### config.mk
export PLATFORM = ihp-sg13g2
export DESIGN_NAME = reg_serializer
export DESIGN_NICKNAME = d
export VERILOG_FILES = /design/src/rtl/reg_ser_pkg.sv /design/src/rtl/ser_bit_counter.sv /design/src/rtl/reg_serializer.sv
export SDC_FILE = /design/constraint.sdc
export NUM_CORES = 1
export LEC_CHECK = 0
export ABC_AREA = 1
export BUFFER_PORTS_ARGS = -buffer_cell sg13g2_buf_1
export CAP_MARGIN = 20
export CORE_MARGIN = 18
export CORE_UTILIZATION = 30
export CTS_CLUSTER_DIAMETER = 200
export DETAILED_ROUTE_END_ITERATION = 16
export GPL_TIMING_DRIVEN = 0
export HOLD_SLACK_MARGIN = 0.15
export PLACE_DENSITY_LB_ADDON = 0.12
export REMOVE_ABC_BUFFERS = 1
export SYNTH_ARGS = -nofsm -noshare
export SYNTH_HDL_FRONTEND = slang
export SYNTH_HIERARCHICAL = 1
export SYNTH_SLANG_ARGS = --single-unit
### constraint.sdc
create_clock -name clk -period 1.7 [get_ports clk]
set_input_delay 0.17 -clock clk [delete_from_list [all_inputs] [get_ports clk]]
set_output_delay 0.17 -clock clk [all_outputs]
set_load 0.1 [all_outputs]
### src/rtl/reg_ser_pkg.sv
// Shared definitions for the serial link blocks (serializer and the future
// deserializer): FSM state encoding, default word width, bit-order constants
// and the counter-width helper.
package reg_ser_pkg;

  localparam int DEFAULT_WIDTH = 8;

  // Bit-order flag values as captured from msb_first on accept.
  localparam logic ORDER_LSB = 1'b0;
  localparam logic ORDER_MSB = 1'b1;

  typedef enum logic {
    IDLE  = 1'b0,
    SHIFT = 1'b1
  } ser_state_e;

  // Number of bits needed to count 0..value-1 (minimum 1).
  function automatic int clog2(input int value);
    int r;
    r = 1;
    for (int i = 1; i < 32; i++) begin
      if ((32'd1 << i) < value) begin
        r = i + 1;
      end else begin
        r = r;
      end
    end
    return r;
  endfunction

endpackage

### src/rtl/ser_bit_counter.sv
// Bit counter for a serial word: counts beats 0..WIDTH-1 and flags the
// terminal count. Clear has priority over increment so a word boundary can
// restart the count in the same cycle it would otherwise advance.
//
// Ports:
//   clk    - system clock
//   resetn - asynchronous active-low reset
//   clear  - force the count back to 0
//   inc    - advance the count by one
//   cnt    - current count
//   last   - cnt is at WIDTH-1
module ser_bit_counter
  import reg_ser_pkg::*;
#(
  parameter int WIDTH = DEFAULT_WIDTH
) (
  input  logic                      clk,
  input  logic                      resetn,
  input  logic                      clear,
  input  logic                      inc,
  output logic [clog2(WIDTH)-1:0]   cnt,
  output logic                      last
);

  localparam int              CW       = clog2(WIDTH);
  localparam logic [CW-1:0]   LAST_CNT = CW'(WIDTH - 1);
  localparam logic [CW-1:0]   ONE      = CW'(1);

  logic [CW-1:0] cnt_r;

  // Count register: clear wins, otherwise advance on inc, otherwise hold.
  always_ff @(posedge clk or negedge resetn) begin
    if (!resetn) begin
      cnt_r <= '0;
    end else if (clear) begin
      cnt_r <= '0;
    end else if (inc) begin
      cnt_r <= cnt_r + ONE;
    end else begin
      cnt_r <= cnt_r;
    end
  end

  assign cnt  = cnt_r;
  assign last = (cnt_r == LAST_CNT);

endmodule

### src/rtl/reg_serializer.sv
// Parallel-to-serial transmitter. Accepts a WIDTH-bit word on a valid/ready
// handshake and sends it one bit per beat (ser_valid & ser_ready) on a serial
// link, LSB-first or MSB-first as selected by msb_first at accept time.
//
// Optional feature: define REG_SERIALIZER_BACK_TO_BACK_EN to let a new word
// be accepted on the final beat of the current one (zero-bubble streaming).
// Without it a word is only accepted in IDLE, costing one bubble per word.
//
// Ports:
//   clk, resetn      - clock, asynchronous active-low reset
//   in_valid/ready   - parallel word handshake
//   in_data          - parallel word, captured on accept
//   msb_first        - bit order, captured on accept (1 = MSB first)
//   ser_out          - current serial bit
//   ser_valid/ready  - serial beat handshake
//   ser_last         - ser_out is the final bit of the word
//   busy             - a word is in flight
module reg_serializer
  import reg_ser_pkg::*;
#(
  parameter int   WIDTH    = DEFAULT_WIDTH,
  parameter logic FILL_BIT = 1'b0
) (
  input  logic             clk,
  input  logic             resetn,
  input  logic             in_valid,
  output logic             in_ready,
  input  logic [WIDTH-1:0] in_data,
  input  logic             msb_first,
  output logic             ser_out,
  output logic             ser_valid,
  input  logic             ser_ready,
  output logic             ser_last,
  output logic             busy
);

  localparam int CW = clog2(WIDTH);

  ser_state_e       state_r;
  ser_state_e       state_nxt_s;
  logic [WIDTH-1:0] sreg_r;
  logic             order_r;
  logic [CW-1:0]    cnt_s;
  logic             last_s;
  logic             in_ready_s;
  logic             accept_s;
  logic             beat_s;
  logic             clear_s;

  ser_bit_counter #(
    .WIDTH (WIDTH)
  ) u_cnt (
    .clk    (clk),
    .resetn (resetn),
    .clear  (clear_s),
    .inc    (beat_s),
    .cnt    (cnt_s),
    .last   (last_s)
  );

  // Handshake decode and next-state logic.
  always_comb begin
    in_ready_s  = 1'b0;
    state_nxt_s = state_r;
    case (state_r)
      IDLE: begin
        in_ready_s = 1'b1;
      end
      SHIFT: begin
`ifdef REG_SERIALIZER_BACK_TO_BACK_EN
        in_ready_s = last_s & ser_ready;
`else
        in_ready_s = 1'b0;
`endif
      end
      default: begin
        in_ready_s = 1'b0;
      end
    endcase

    accept_s = in_valid & in_ready_s;
    beat_s   = (state_r == SHIFT) & ser_ready;
    // A new word restarts the count; so does finishing the current one.
    clear_s  = accept_s | (beat_s & last_s);

    if (accept_s) begin
      state_nxt_s = SHIFT;
    end else if (beat_s & last_s) begin
      state_nxt_s = IDLE;
    end else if (state_r == SHIFT) begin
      state_nxt_s = SHIFT;
    end else begin
      state_nxt_s = IDLE;
    end
  end

  // FSM state register.
  always_ff @(posedge clk or negedge resetn) begin
    if (!resetn) begin
      state_r <= IDLE;
    end else begin
      state_r <= state_nxt_s;
    end
  end

  // Shift register and captured bit order: load on accept, shift on beat.
  always_ff @(posedge clk or negedge resetn) begin
    if (!resetn) begin
      sreg_r  <= '0;
      order_r <= ORDER_LSB;
    end else if (accept_s) begin
      sreg_r  <= in_data;
      order_r <= msb_first;
    end else if (beat_s) begin
      if (order_r == ORDER_MSB) begin
        sreg_r <= {sreg_r[WIDTH-2:0], FILL_BIT};
      end else begin
        sreg_r <= {FILL_BIT, sreg_r[WIDTH-1:1]};
      end
    end else begin
      sreg_r <= sreg_r;
    end
  end

  assign in_ready  = in_ready_s;
  assign busy      = (state_r == SHIFT);
  assign ser_valid = busy;
  // Driven from registers only; forced low outside a word so the idle line is quiet.
  assign ser_out   = busy ? ((order_r == ORDER_MSB) ? sreg_r[WIDTH-1] : sreg_r[0]) : 1'b0;
  assign ser_last  = busy & last_s;

endmodule

==> flow_results.org, run 1 <==
** Synth
- XOR/XNOR Fraction of Synth Area :: 0
- Yosys printed 4 warnings.
- Mux contribution to synthesized area :: 0
- Mean area per synthesized cell :: 13.4 um^2
- Cell count after synthesis :: 106
- Of the total synthesized cell area, the portion taken by AND, OR, NAND and NOR gates is 0.365.
- The compound-cell area share of the yosys netlist was 0.0804.
- In the post-synthesis netlist, the cell with the most instances is nand2_1.
- Top-area cell type share of the netlist area :: 0.448
- Of the synthesized area, sequential elements account for 0.448.
- Netlist area before placement :: 0.00142 mm^2
- Synth cell types :: 21
- Most common flop cell mapped by yosys :: dfrbpq_1
- After synthesis, the cell types taking the most area are dfrbpq_1 (45%), nand2_1 (21%), o21ai_1 (5.7%), nand3_1 (4.5%), inv_1 (4.2%).
- Leading post-synthesis cells by instance count :: nand2_1 (41), dfrbpq_1 (13), inv_1 (11), o21ai_1 (9), nand3_1 (7)
- After synthesis, the largest family of logic cells by area is simple AND/OR/NAND/NOR gates.
- Of all cell types, the one taking the most synthesized area is dfrbpq_1.
- After synthesis the netlist holds a flip-flop and latch count of 13.

** Die
- The die is 105 um wide.
- Die area :: 0.0110 mm^2
- Initial standard-cell utilization of the core :: 0.324
- The die is 105 um tall.
- Core outline area :: 0.00438 mm^2
- The flow inserted 0 tap cells.
- Number of rows created at floorplan :: 17
- Pin placement for this block handled 18 I/O pins.

** Cells and area
- Total area of multi-input combinational cells :: 633 um^2
- Share of layout cells above drive strength 1 :: 0.123
- Across the whole layout, storage elements account for 637 um^2.
- After filler insertion, the fill cell instance count of the layout stands at 300.
- Antenna diode count :: 0
- Final nets :: 144
- Relative to the synthesized area, the layout overhead comes to 10.9%.

** Place
- The count of buffers added on input and output ports is 17.
- DP Wirelength :: 2060 um
- At the end of routability-driven placement, the weighted congestion stood at 0.470.
- At the placement stage, the worst setup path has a slack of 696 ps.

** Global routing
- The initial antenna violation count came to 0.
- The number of global-route vias before repair was 688.
- The first global-routing pass estimated 4280 um of wire.
- Pin count of the biggest net entering global routing :: 9
- Summed over all layers, the global routing overflow is 0.
- Total routing usage reported by global routing :: 0.0370

** Power and ir drop
- Of the total power, the clock network draws 0.079.
- The share of total power dissipated in sequential elements is 0.519.
- In this run the power density over the cells is 838 mW/mm^2.
- Internal Dissipation :: 806 uW
- Fraction of power spent switching nets :: 0.389
- Portion of total power attributed to combinational logic :: 0.402
- Across the VDD grid, the largest voltage drop is 3920 uV.
- For this design the total switching power over the nets is 513 uW.
- Lkg Pwr :: 0.178 uW
- The completed layout was analyzed and its total power is 1320 uW.

** Detailed routing
- The detailed router finished its first iteration with 31 violations.
- Drt via density :: 5.02
- In the routed design, unresolved DRC markers number 0.
- Antenna-violating nets left :: 0
- Before antenna repair, the detailed router went through 4 iterations.
- Routed wirelength normalized by instance count :: 20.6 um
- For this block, the routed nets add up to 2680 um of wire.
- The routed layout has 652 vias.

** Clock tree
- Buffer depth of the longest clock path :: 2
- Root cell of the clock tree :: buf_2
- The later pin in the worst-skew pair is clocked with a latency of 170 ps.
- Post-CTS repair changed the size of 0 cells.
- Clk pin slew, worst setup/hold paths :: 80 ps
- # H-tree levels :: 1
- TritonCTS clock tree :: built
- TritonCTS created 3 clock buffers.
- For this design, the sink count on the clock tree is 13.
- After clock tree synthesis, the setup repair step added 0 buffers.

** Min path
- Worst hold path class :: in -> reg

** Worst setup path
- The worst setup path is launched from a flip-flop.
- Critical-path maximum fanout :: 3
- Class of the most critical setup path :: reg -> out
- STA puts the critical path data arrival time at 1040 ps.
- Kind of end point of the critical path :: output pin
- Worst endpoint required time :: 1530 ps

** STA
- Timing would allow up to 829 MHz.
- For the final database, setup skew stands at 1.72 ps.
- Setup violations remaining at the end of the flow were counted as 0.
- For the pin with the worst max-slew slack, the measured transition is 422 ps.
- Time the final worst path needs with I/O delays and setup :: 1210 ps
- Setup repair after global routing missed its margin :: false
- Across all setup checks in the final design, the least slack found is 493 ps.
- Worst hold slack :: 176 ps
- The final number of hold-violating endpoints was 0.
- Max-fanout violation count :: 0
- Number of pins exceeding their max-slew limit in the final report :: 0
- Dividing the final minimum period by the clock period gives 0.710.
- Worst-case headroom to the max-slew limit :: 0.832

** Run
- Across the run, the number of max-cap violations was 0.

** Outcome
- Status :: finished clean
[layout by cell type (no fill, tap or decap), types with 2 or more instances in the layout]
cell type,netlist,routed
buf_2,0,3
o21ai_1,9,9
nor2_2,4,4
inv_1,11,12
nand2_1,41,41
inv_4,2,2
nor2_1,2,2
inv_2,2,2
nand3_1,7,7
buf_1,1,22
nand2_2,3,3
dfrbpq_1,13,13
[critical path: stages (launching register included)]
cell	delay, ps
dfrbpq_1	210
nand2_1	80
nor2b_1	120
nand2_1	80
inv_1	40
buf_1	340
[routing by layer]
metal,routed length (um),GRT usage,up-vias
Metal1,-,-,386
Metal2,1560,0.0976,264
Metal3,1110,0.0557,2
Metal4,7,0,0
Metal5,0,0,-
[metrics by stage]
step | setup TNS, ps | utilization | cells | cell area [um^2]
final | 0 | 0.360 | 130 | 1570
after global routing | 0 | 0.360 | 130 | 1570
after CTS | 0 | 0.360 | 130 | 1570
after detailed placement | 0 | 0.348 | 125 | 1530
after global placement | 0 | 0.340 | 120 | 1490
after floorplan | -61.4 | - | 103 | 1370
[final timing paths]
kind	startpoint	end	slack, ps	depth (start not counted)
max	u_cnt/cnt[2]	ser_last	490	5
min in group asynchronous	resetn	sreg_r[4]	370	2
min	in_data[7]	sreg_r[7]	180	3
max in group asynchronous	resetn	order_r	1230	2
min reg2reg	sreg_r[3]	sreg_r[3]	320	2
max reg2reg	busy	u_cnt/cnt[2]	720	6
[sequential cells by signal, indices dropped and copies added, names as in the netlist]
register and count:
u_cnt/cnt 3, sreg_r 8, busy 1, order_r 1
[cell families (layout without fill, tap and decap cells)]
kind of cell	Yosys count	in the layout
buffers and inverters	18	42
AO/OA/AOI/OAI	12	12
flip-flops	13	13
AND/OR/NAND/NOR	63	63
[power by group through the flow]
stage | sequential [uW] | clock [uW] | combinational (uW)
after global routing | 699 | 122 | 581
final | 685 | 104 | 530
after floorplan | 737 | 0 | 374
after global placement | 712 | 0 | 504
after CTS | 685 | 111 | 537
after detailed placement | 697 | 0 | 533
[area by class of cell]
cell class	instances	share of cell area
sequential	13	0.404
multi-input combinational	75	0.402
timing repair buffer	23	0.112
inverter	15	0.0611
clock buffer	3	0.0173
clock inverter	1	0.00346
[what timing repair did]
action                                 in CTS  in global routing
endpoints found under the hold margin       1                  0
hold buffers                                1                  0
setup endpoints to repair                   0                  0
Power figures use the tool's default switching activity.
==> run 2: changes to the inputs <==
clock period = 1.1 ns   (was 1.7 ns; I/O delays follow)
==> run 2 against run 1 <==
Compared with the run above: combinational power up 60%; critical endpoint is now busy; wire length up 2.4%; critical path depth down 4; highest routed layer unchanged.
==> flow_results.org, run 2 (same netlist as run 1, synthesis figures left out) <==
** Cells and area
- Antenna diode count :: 0
- The library cell used most frequently in the layout, excluding fill and tap cells, is nand2_1.
- Largest register FFs :: 8
- The register with the most flip-flops in the final layout is sreg_r.
- After routing the design area is 0.00163 mm^2.
- Share of layout cells above drive strength 1 :: 0.135
- For this run, the share of the core covered by cells in the final layout is 0.373.
- Final nets :: 147
- Compared with the post-synthesis result, the final layout area differs by 14.9%.
- Excluding fillers, the count of instances in the completed layout stands at 133.
- The library cells used most frequently in the layout, excluding fill and tap cells, are nand2_1 (41), buf_1 (20), dfrbpq_1 (13).

** Worst setup path
- Crit path launch type :: flip-flop
- For this run, the slowest stage of the critical path takes 400 ps.
- The worst register-to-register path has a depth of 6.
- CP Cell Sequence :: buf_1
- The kind of cell with the highest combined delay along the critical path is buffers and inverters.
- STA puts the critical path data required time at 990 ps.
- Number of logic stages on the critical path including buffering :: 1
- Kind of end point of the critical path :: output pin
- Class of the most critical setup path :: reg -> out
- Buf/Inv on CP :: 1
- Critical Path AT :: 900 ps
- The slowest stage of the critical path belongs to the cell buf_1.
- Critical-path maximum fanout :: 8

** Global routing
- Summed over all layers, the global routing overflow is 0.
- Pin count of the biggest net entering global routing :: 9
- The first global-routing pass estimated 4340 um of wire.
- The initial antenna violation count was 0.
- The number of global-route vias before repair is 704.
- Total routing usage reported by global routing :: 0.0373

** Min path
- The worst hold path passes through 4 cells.
- The min-delay analysis places its worst path in the category in -> reg.

** STA
- Tightest Pin Transition :: 427 ps
- Max-fanout violation count :: 0
- The worst pin sits at a relative slew slack of 0.830.
- Number of pins exceeding their max-slew limit in the final report :: 0
- Setup violations remaining at the end of the flow were counted as 0.
- Setup skew after layout :: 3.28 ps
- Hold Fails Final Rpt :: 0
- After layout, the minimum clock period comes to 1010 ps.
- Static timing analysis puts the maximum clock frequency at 994 MHz.
- Worst hold slack :: 159 ps
- In the final timing run, aggregate negative setup slack is 0 ps.
- Of the available clock period, the critical path in the final layout requires 0.915.

** Detailed routing
- Drt via density :: 5.08
- Routed wirelength normalized by instance count :: 20.6 um
- Wirelength, routed :: 2740 um
- The first detailed-routing pass took 3 iterations.
- For this block, the initial DRC count from the detailed router was 25.
- Total length of routed Metal4 wires :: 7 um
- Routed signal wires occupy layers up through Metal4.
- For this block, the via count after detailed routing is 675.
- After detailed routing, the number of remaining DRC violations is 0.
- In the final routing, the length of wire on Metal2 measures 1610 um.
- Antenna-violating nets left :: 0
- Metal3 Routed Length :: 1120 um

** Clock tree
- Clk pin slew, worst setup/hold paths :: 80 ps
- No sink is reached through more buffers than the 2 on the longest clock path.
- Clock network latency to the later pin of the worst-skew pair :: 180 ps
- Clock tree synthesis inserted a total of 3 buffers.
- # H-tree levels :: 1
- The clock net in this run drives a total of 13 sinks.
- Clock tree synthesis selected as its root buffer the cell buf_2.
- TritonCTS built the clock tree.
- Buffers added to address setup during post-CTS repair amount to 0.

** Die
- The floorplan step defined a die boundary enclosing 0.0110 mm^2.
- Across the placement rows, the number of tap cells is 0.
- The die is 105 um tall.
- The total area inside the core boundary comes to 0.00438 mm^2.
- Die span in x :: 105 um
- Initial standard-cell utilization of the core :: 0.324
- Number of rows created at floorplan :: 17
- 18 I/O pins were placed.

** Power and ir drop
- Lkg Pwr :: 0.176 uW
- Dividing total power by cell area gives a power density of 1260 mW/mm^2.
- IR analysis of the VDD net gives a maximum drop of 6070 uV.

** Outcome
- Status :: finished clean

** Place
- Buffers placed on the I/O ports in this run total 17.
- Routability-driven placement finished with a final weighted congestion of 0.470.
- Detailed placement ended at an HPWL of 2060 um.
- DP Cell Count :: 125
- Summing all placed instances gives a cell area of 0.00153 mm^2.

** Run
- Reported max-cap violation count :: 0
## run 2: changes by cell type in the layout (fill, tap and decap cells not counted)
cell,change
buf_2,+1
buf_4,+1
dlygate4sd3_1,+3
buf_1,-2
## run 2: final timing paths
| path | from | end | slack (ps) |
|---|---|---|---|
| setup / recovery | busy | busy | 90 |
| hold / removal | in_data[0] | sreg_r[0] | 160 |
| setup reg to reg | busy | u_cnt/cnt[2] | 110 |
| hold reg to reg | sreg_r[3] | sreg_r[3] | 320 |
| max in group asynchronous | resetn | order_r | 690 |
| min in group asynchronous | resetn | sreg_r[4] | 310 |
## run 2: routing by layer
layer,vias to the layer above,track usage
Metal3,2,0.0564
Metal4,0,0
Metal2,280,0.0980
Metal1,393,-
Metal5,-,0
## run 2: where the power goes
part | internal, uW | total (uW) | switching [uW]
sequential | 942 | 1060 | 115
clock | 57.9 | 162 | 104
combinational | 266 | 846 | 580
total | 1270 | 2060 | 799
## run 2: cell type report
class | count | area (um^2)
Sequential cell | 13 | 637
Fill cell | 294 | 2750
Clock inverter | 1 | 5.44
Multi-Input combinational cell | 75 | 633
Clock buffer | 3 | 27.2
Inverter | 15 | 96.2
Timing Repair Buffer | 26 | 234
## run 2: metrics by stage
step	total power [uW]	setup WS, ps
global route	2190	-3.42
global placement	1880	139
CTS	2080	55.0
finish	2060	93.5
detailed placement	1900	113
floorplan	1720	-601
## run 2: repair_timing
item,4_1_cts,5_1_grt
setup endpoints to repair,2,1
cloned,0,0
hold buffers,4,0
pin swaps,0,0
resized for setup,2,1
hold endpoints to repair,3,0
==> run 3: changes to the inputs <==
clock period = 0.8 ns   (was 1.1 ns; I/O delays follow)
==> run 3 against run 2 <==
Compared with the run above: the flow now finishes with violations (setup timing); count of clock-buffer cells in the layout unchanged; wire length increased by 12%; flip-flop and latch count unchanged; clock power increased by 40%; non-clock buffer count increased by 20; setup slack got worse by 120 ps; via count increased by 12%; core utilization increased by 8.9 points; global-route usage increased by 0.30 points; die area unchanged; critical path depth increased by 2; combinational power increased by 91%.
==> flow_results.org, run 3 (same netlist as run 1, synthesis figures left out) <==
** Outcome
- Status :: finished, violations left
- The final reports fail on setup timing.

** Place
- OpenSTA, run right after detailed placement, puts the worst setup slack at -187 ps.
- DP Wirelength :: 2060 um
- Global placer's final weighted congestion :: 0.470
- Input and output buffers added on the ports amount to 17.

** Worst setup path
- The cell family contributing the most delay on the critical path is buffers and inverters.
- Critical-path maximum fanout :: 4
- Kind of end point of the critical path :: output pin
- STA puts the critical path data arrival time at 750 ps.
- The largest single stage delay on the critical path is 240 ps.
- The number of buffers and inverters on the critical path is 3.
- The largest individual stage delay along the critical path comes from the cell dfrbpq_2.
- Traced cell by cell, the critical path runs through buf_2, inv_4, buf_2.
- The worst setup path is launched from a flip-flop.
- Data on the critical path is required at its endpoint by 720 ps.
- Class of the most critical setup path :: reg -> out
- Cell repeated most along the worst path :: buf_2

** STA
- In the final timing run, aggregate negative setup slack is -146 ps.
- Of the available clock period, the critical path in the final layout requires 1.04.
- The final number of hold-violating endpoints is 0.
- Tightest Pin Transition :: 232 ps
- Time the final worst path needs with I/O delays and setup :: 831 ps
- Worst-case headroom to the max-slew limit :: 0.907
- Max-fanout violation count :: 0
- Setup skew after layout :: 2.70 ps
- Number of pins exceeding their max-slew limit in the final report :: 0
- Setup violations remaining at the end of the flow were counted as 10.
- Setup repair after global routing missed its margin :: true
- Once routing completed, OpenROAD measured the worst setup slack at -31.3 ps.
- Static timing analysis puts the maximum clock frequency at 1200 MHz.

** Detailed routing
- Via count of the routed design :: 759
- The count of nets left with antenna violations once routing finished came out at 0.
- Metal3 Routed Length :: 1220 um
- Number of optimization iterations in the first detailed-route pass :: 4
- Wirelength, routed :: 3060 um
- The detailed router finished its first iteration with 21 violations.
- Remaining DRCs :: 0
- In the detailed route, the total length drawn on Metal4 is 20 um.
- Dividing the detail-routed wire length by the instance count gives 20.0 um.
- Dividing the detail-routed via count by the number of cells gives 4.96.
- Top sig layer :: Metal4
- For this block, wires on Metal2 add up to 1820 um.

** Clock tree
- The root buffer cell chosen for the clock tree is buf_2.
- # H-tree levels :: 1
- TritonCTS built the clock tree.
- No sink is reached through more buffers than the 2 on the longest clock path.
- Clock sink count :: 13
- Clk pin slew, worst setup/hold paths :: 80 ps
- TritonCTS Buffers :: 3
- Clock network latency to the later pin of the worst-skew pair :: 180 ps

** Die
- The die covers 0.0110 mm^2.
- In this run the horizontal extent of the chip is 105 um.
- I/O pin count :: 18
- After floorplanning, the core was sized to cover 0.00438 mm^2.
- The initialized floorplan defines 17 standard-cell rows.
- Tapcells inserted :: 0
- The initial utilization of the core area, before any placement, comes to 0.324.
- The floorplan step set the die height to 105 um.

** Cells and area
- The library cell used most frequently in the layout, excluding fill and tap cells, is nand2_1.
- In the final design database the tool counted 167 nets.
- In the final layout, the share of cells above drive strength 1 is 0.281.
- Largest register FFs :: 8
- More flip-flops sit in one register than any other, and that register is sreg_r.
- In the layout the commonest cells are nand2_1 (37), buf_1 (22), inv_1 (10), dlygate4sd3_1 (10), o21ai_1 (9).
- Area delta synth->final :: 42.4%
- Antenna diode count :: 0
- Fill count :: 276

** Global routing
- The first global-routing pass estimated 4770 um of wire.
- The number of global-route vias before repair was 774.
- In the global route stage, overall resource usage came out at 0.0403.
- The initial antenna violation count is 0.
- Pin count of the biggest net entering global routing :: 9
- Global routing finished with a remaining overflow of 0.

** Power and ir drop
- Largest vdd supply drop :: 26500 uV
- Summed over all cells, the static leakage comes to 0.159 uW.
- Power per Cell Area :: 1640 mW/mm^2

** Min path
- Worst hold path class :: in -> reg

** Run
- Across the run, the number of max-cap violations was 0.
==> run 3: path summary, 6_finish.rpt <==
path / start / end / slack (ps) / cells after the start
max in group asynchronous: resetn / order_r / 430 / 2
worst max-delay path: busy / in_ready / -30 / 3
worst max register to register: busy / sreg_r[0] / -30 / 6
worst min register to register: sreg_r[0] / sreg_r[0] / 320 / 2
min in group asynchronous: resetn / sreg_r[0] / 290 / 2
worst min-delay path: in_data[6] / sreg_r[6] / 160 / 5
==> run 3: final cells by class <==
cell class              count  area [um^2]  share of cell area
multi-input cells          75          657               0.325
clock inverters             1         5.44             0.00269
clock buffers               3         27.2              0.0135
inverters                  15          103              0.0511
flip-flops and latches     13          646               0.319
repair buffers             46          584               0.289
==> run 3: per-layer routing <==
layer	global-route usage	up-vias
Metal1	-	434
Metal2	0.108	319
Metal3	0.0591	6
Metal4	0	0
Metal5	0	-
==> run 3: report_power, final <==
group	switching (uW)	internal (uW)	total [uW]
Combinational	919	701	1620
Sequential	155	1320	1470
Clock	146	79.7	226
Total	1220	2100	3320
==> run 3: repair_timing <==
action	CTS	global route
hold endpoints to repair	9	0
hold buffers	10	0
gates resized for setup	23	11
setup endpoints to repair	16	15
pin swaps	3	4
setup buffers	10	5
==> run 3: stage by stage <==
| stage | total power [uW] | instance area (um^2) | util | hold slack (ps) | cells |
|---|---|---|---|---|---|
| 6_report | 3320 | 2020 | 0.462 | 158 | 153 |
| 5_1_grt | 3490 | 2020 | 0.462 | 157 | 153 |
| 3_5_place_dp | 2610 | 1530 | 0.348 | 257 | 125 |
| 3_3_place_gp | 2580 | 1490 | 0.340 | 252 | 120 |
| 2_1_floorplan | 2360 | 1370 | - | 177 | 103 |
| 4_1_cts | 3180 | 1910 | 0.436 | 151 | 149 |
==> run 3: worst reg2reg max path, stage delays in order (launching register included) <==
cell and delay (ps):
dfrbpq_2 250, buf_8 90, nand2_2 90, buf_2 120
o21ai_1 90, nand2_1 60, nand2_1 30
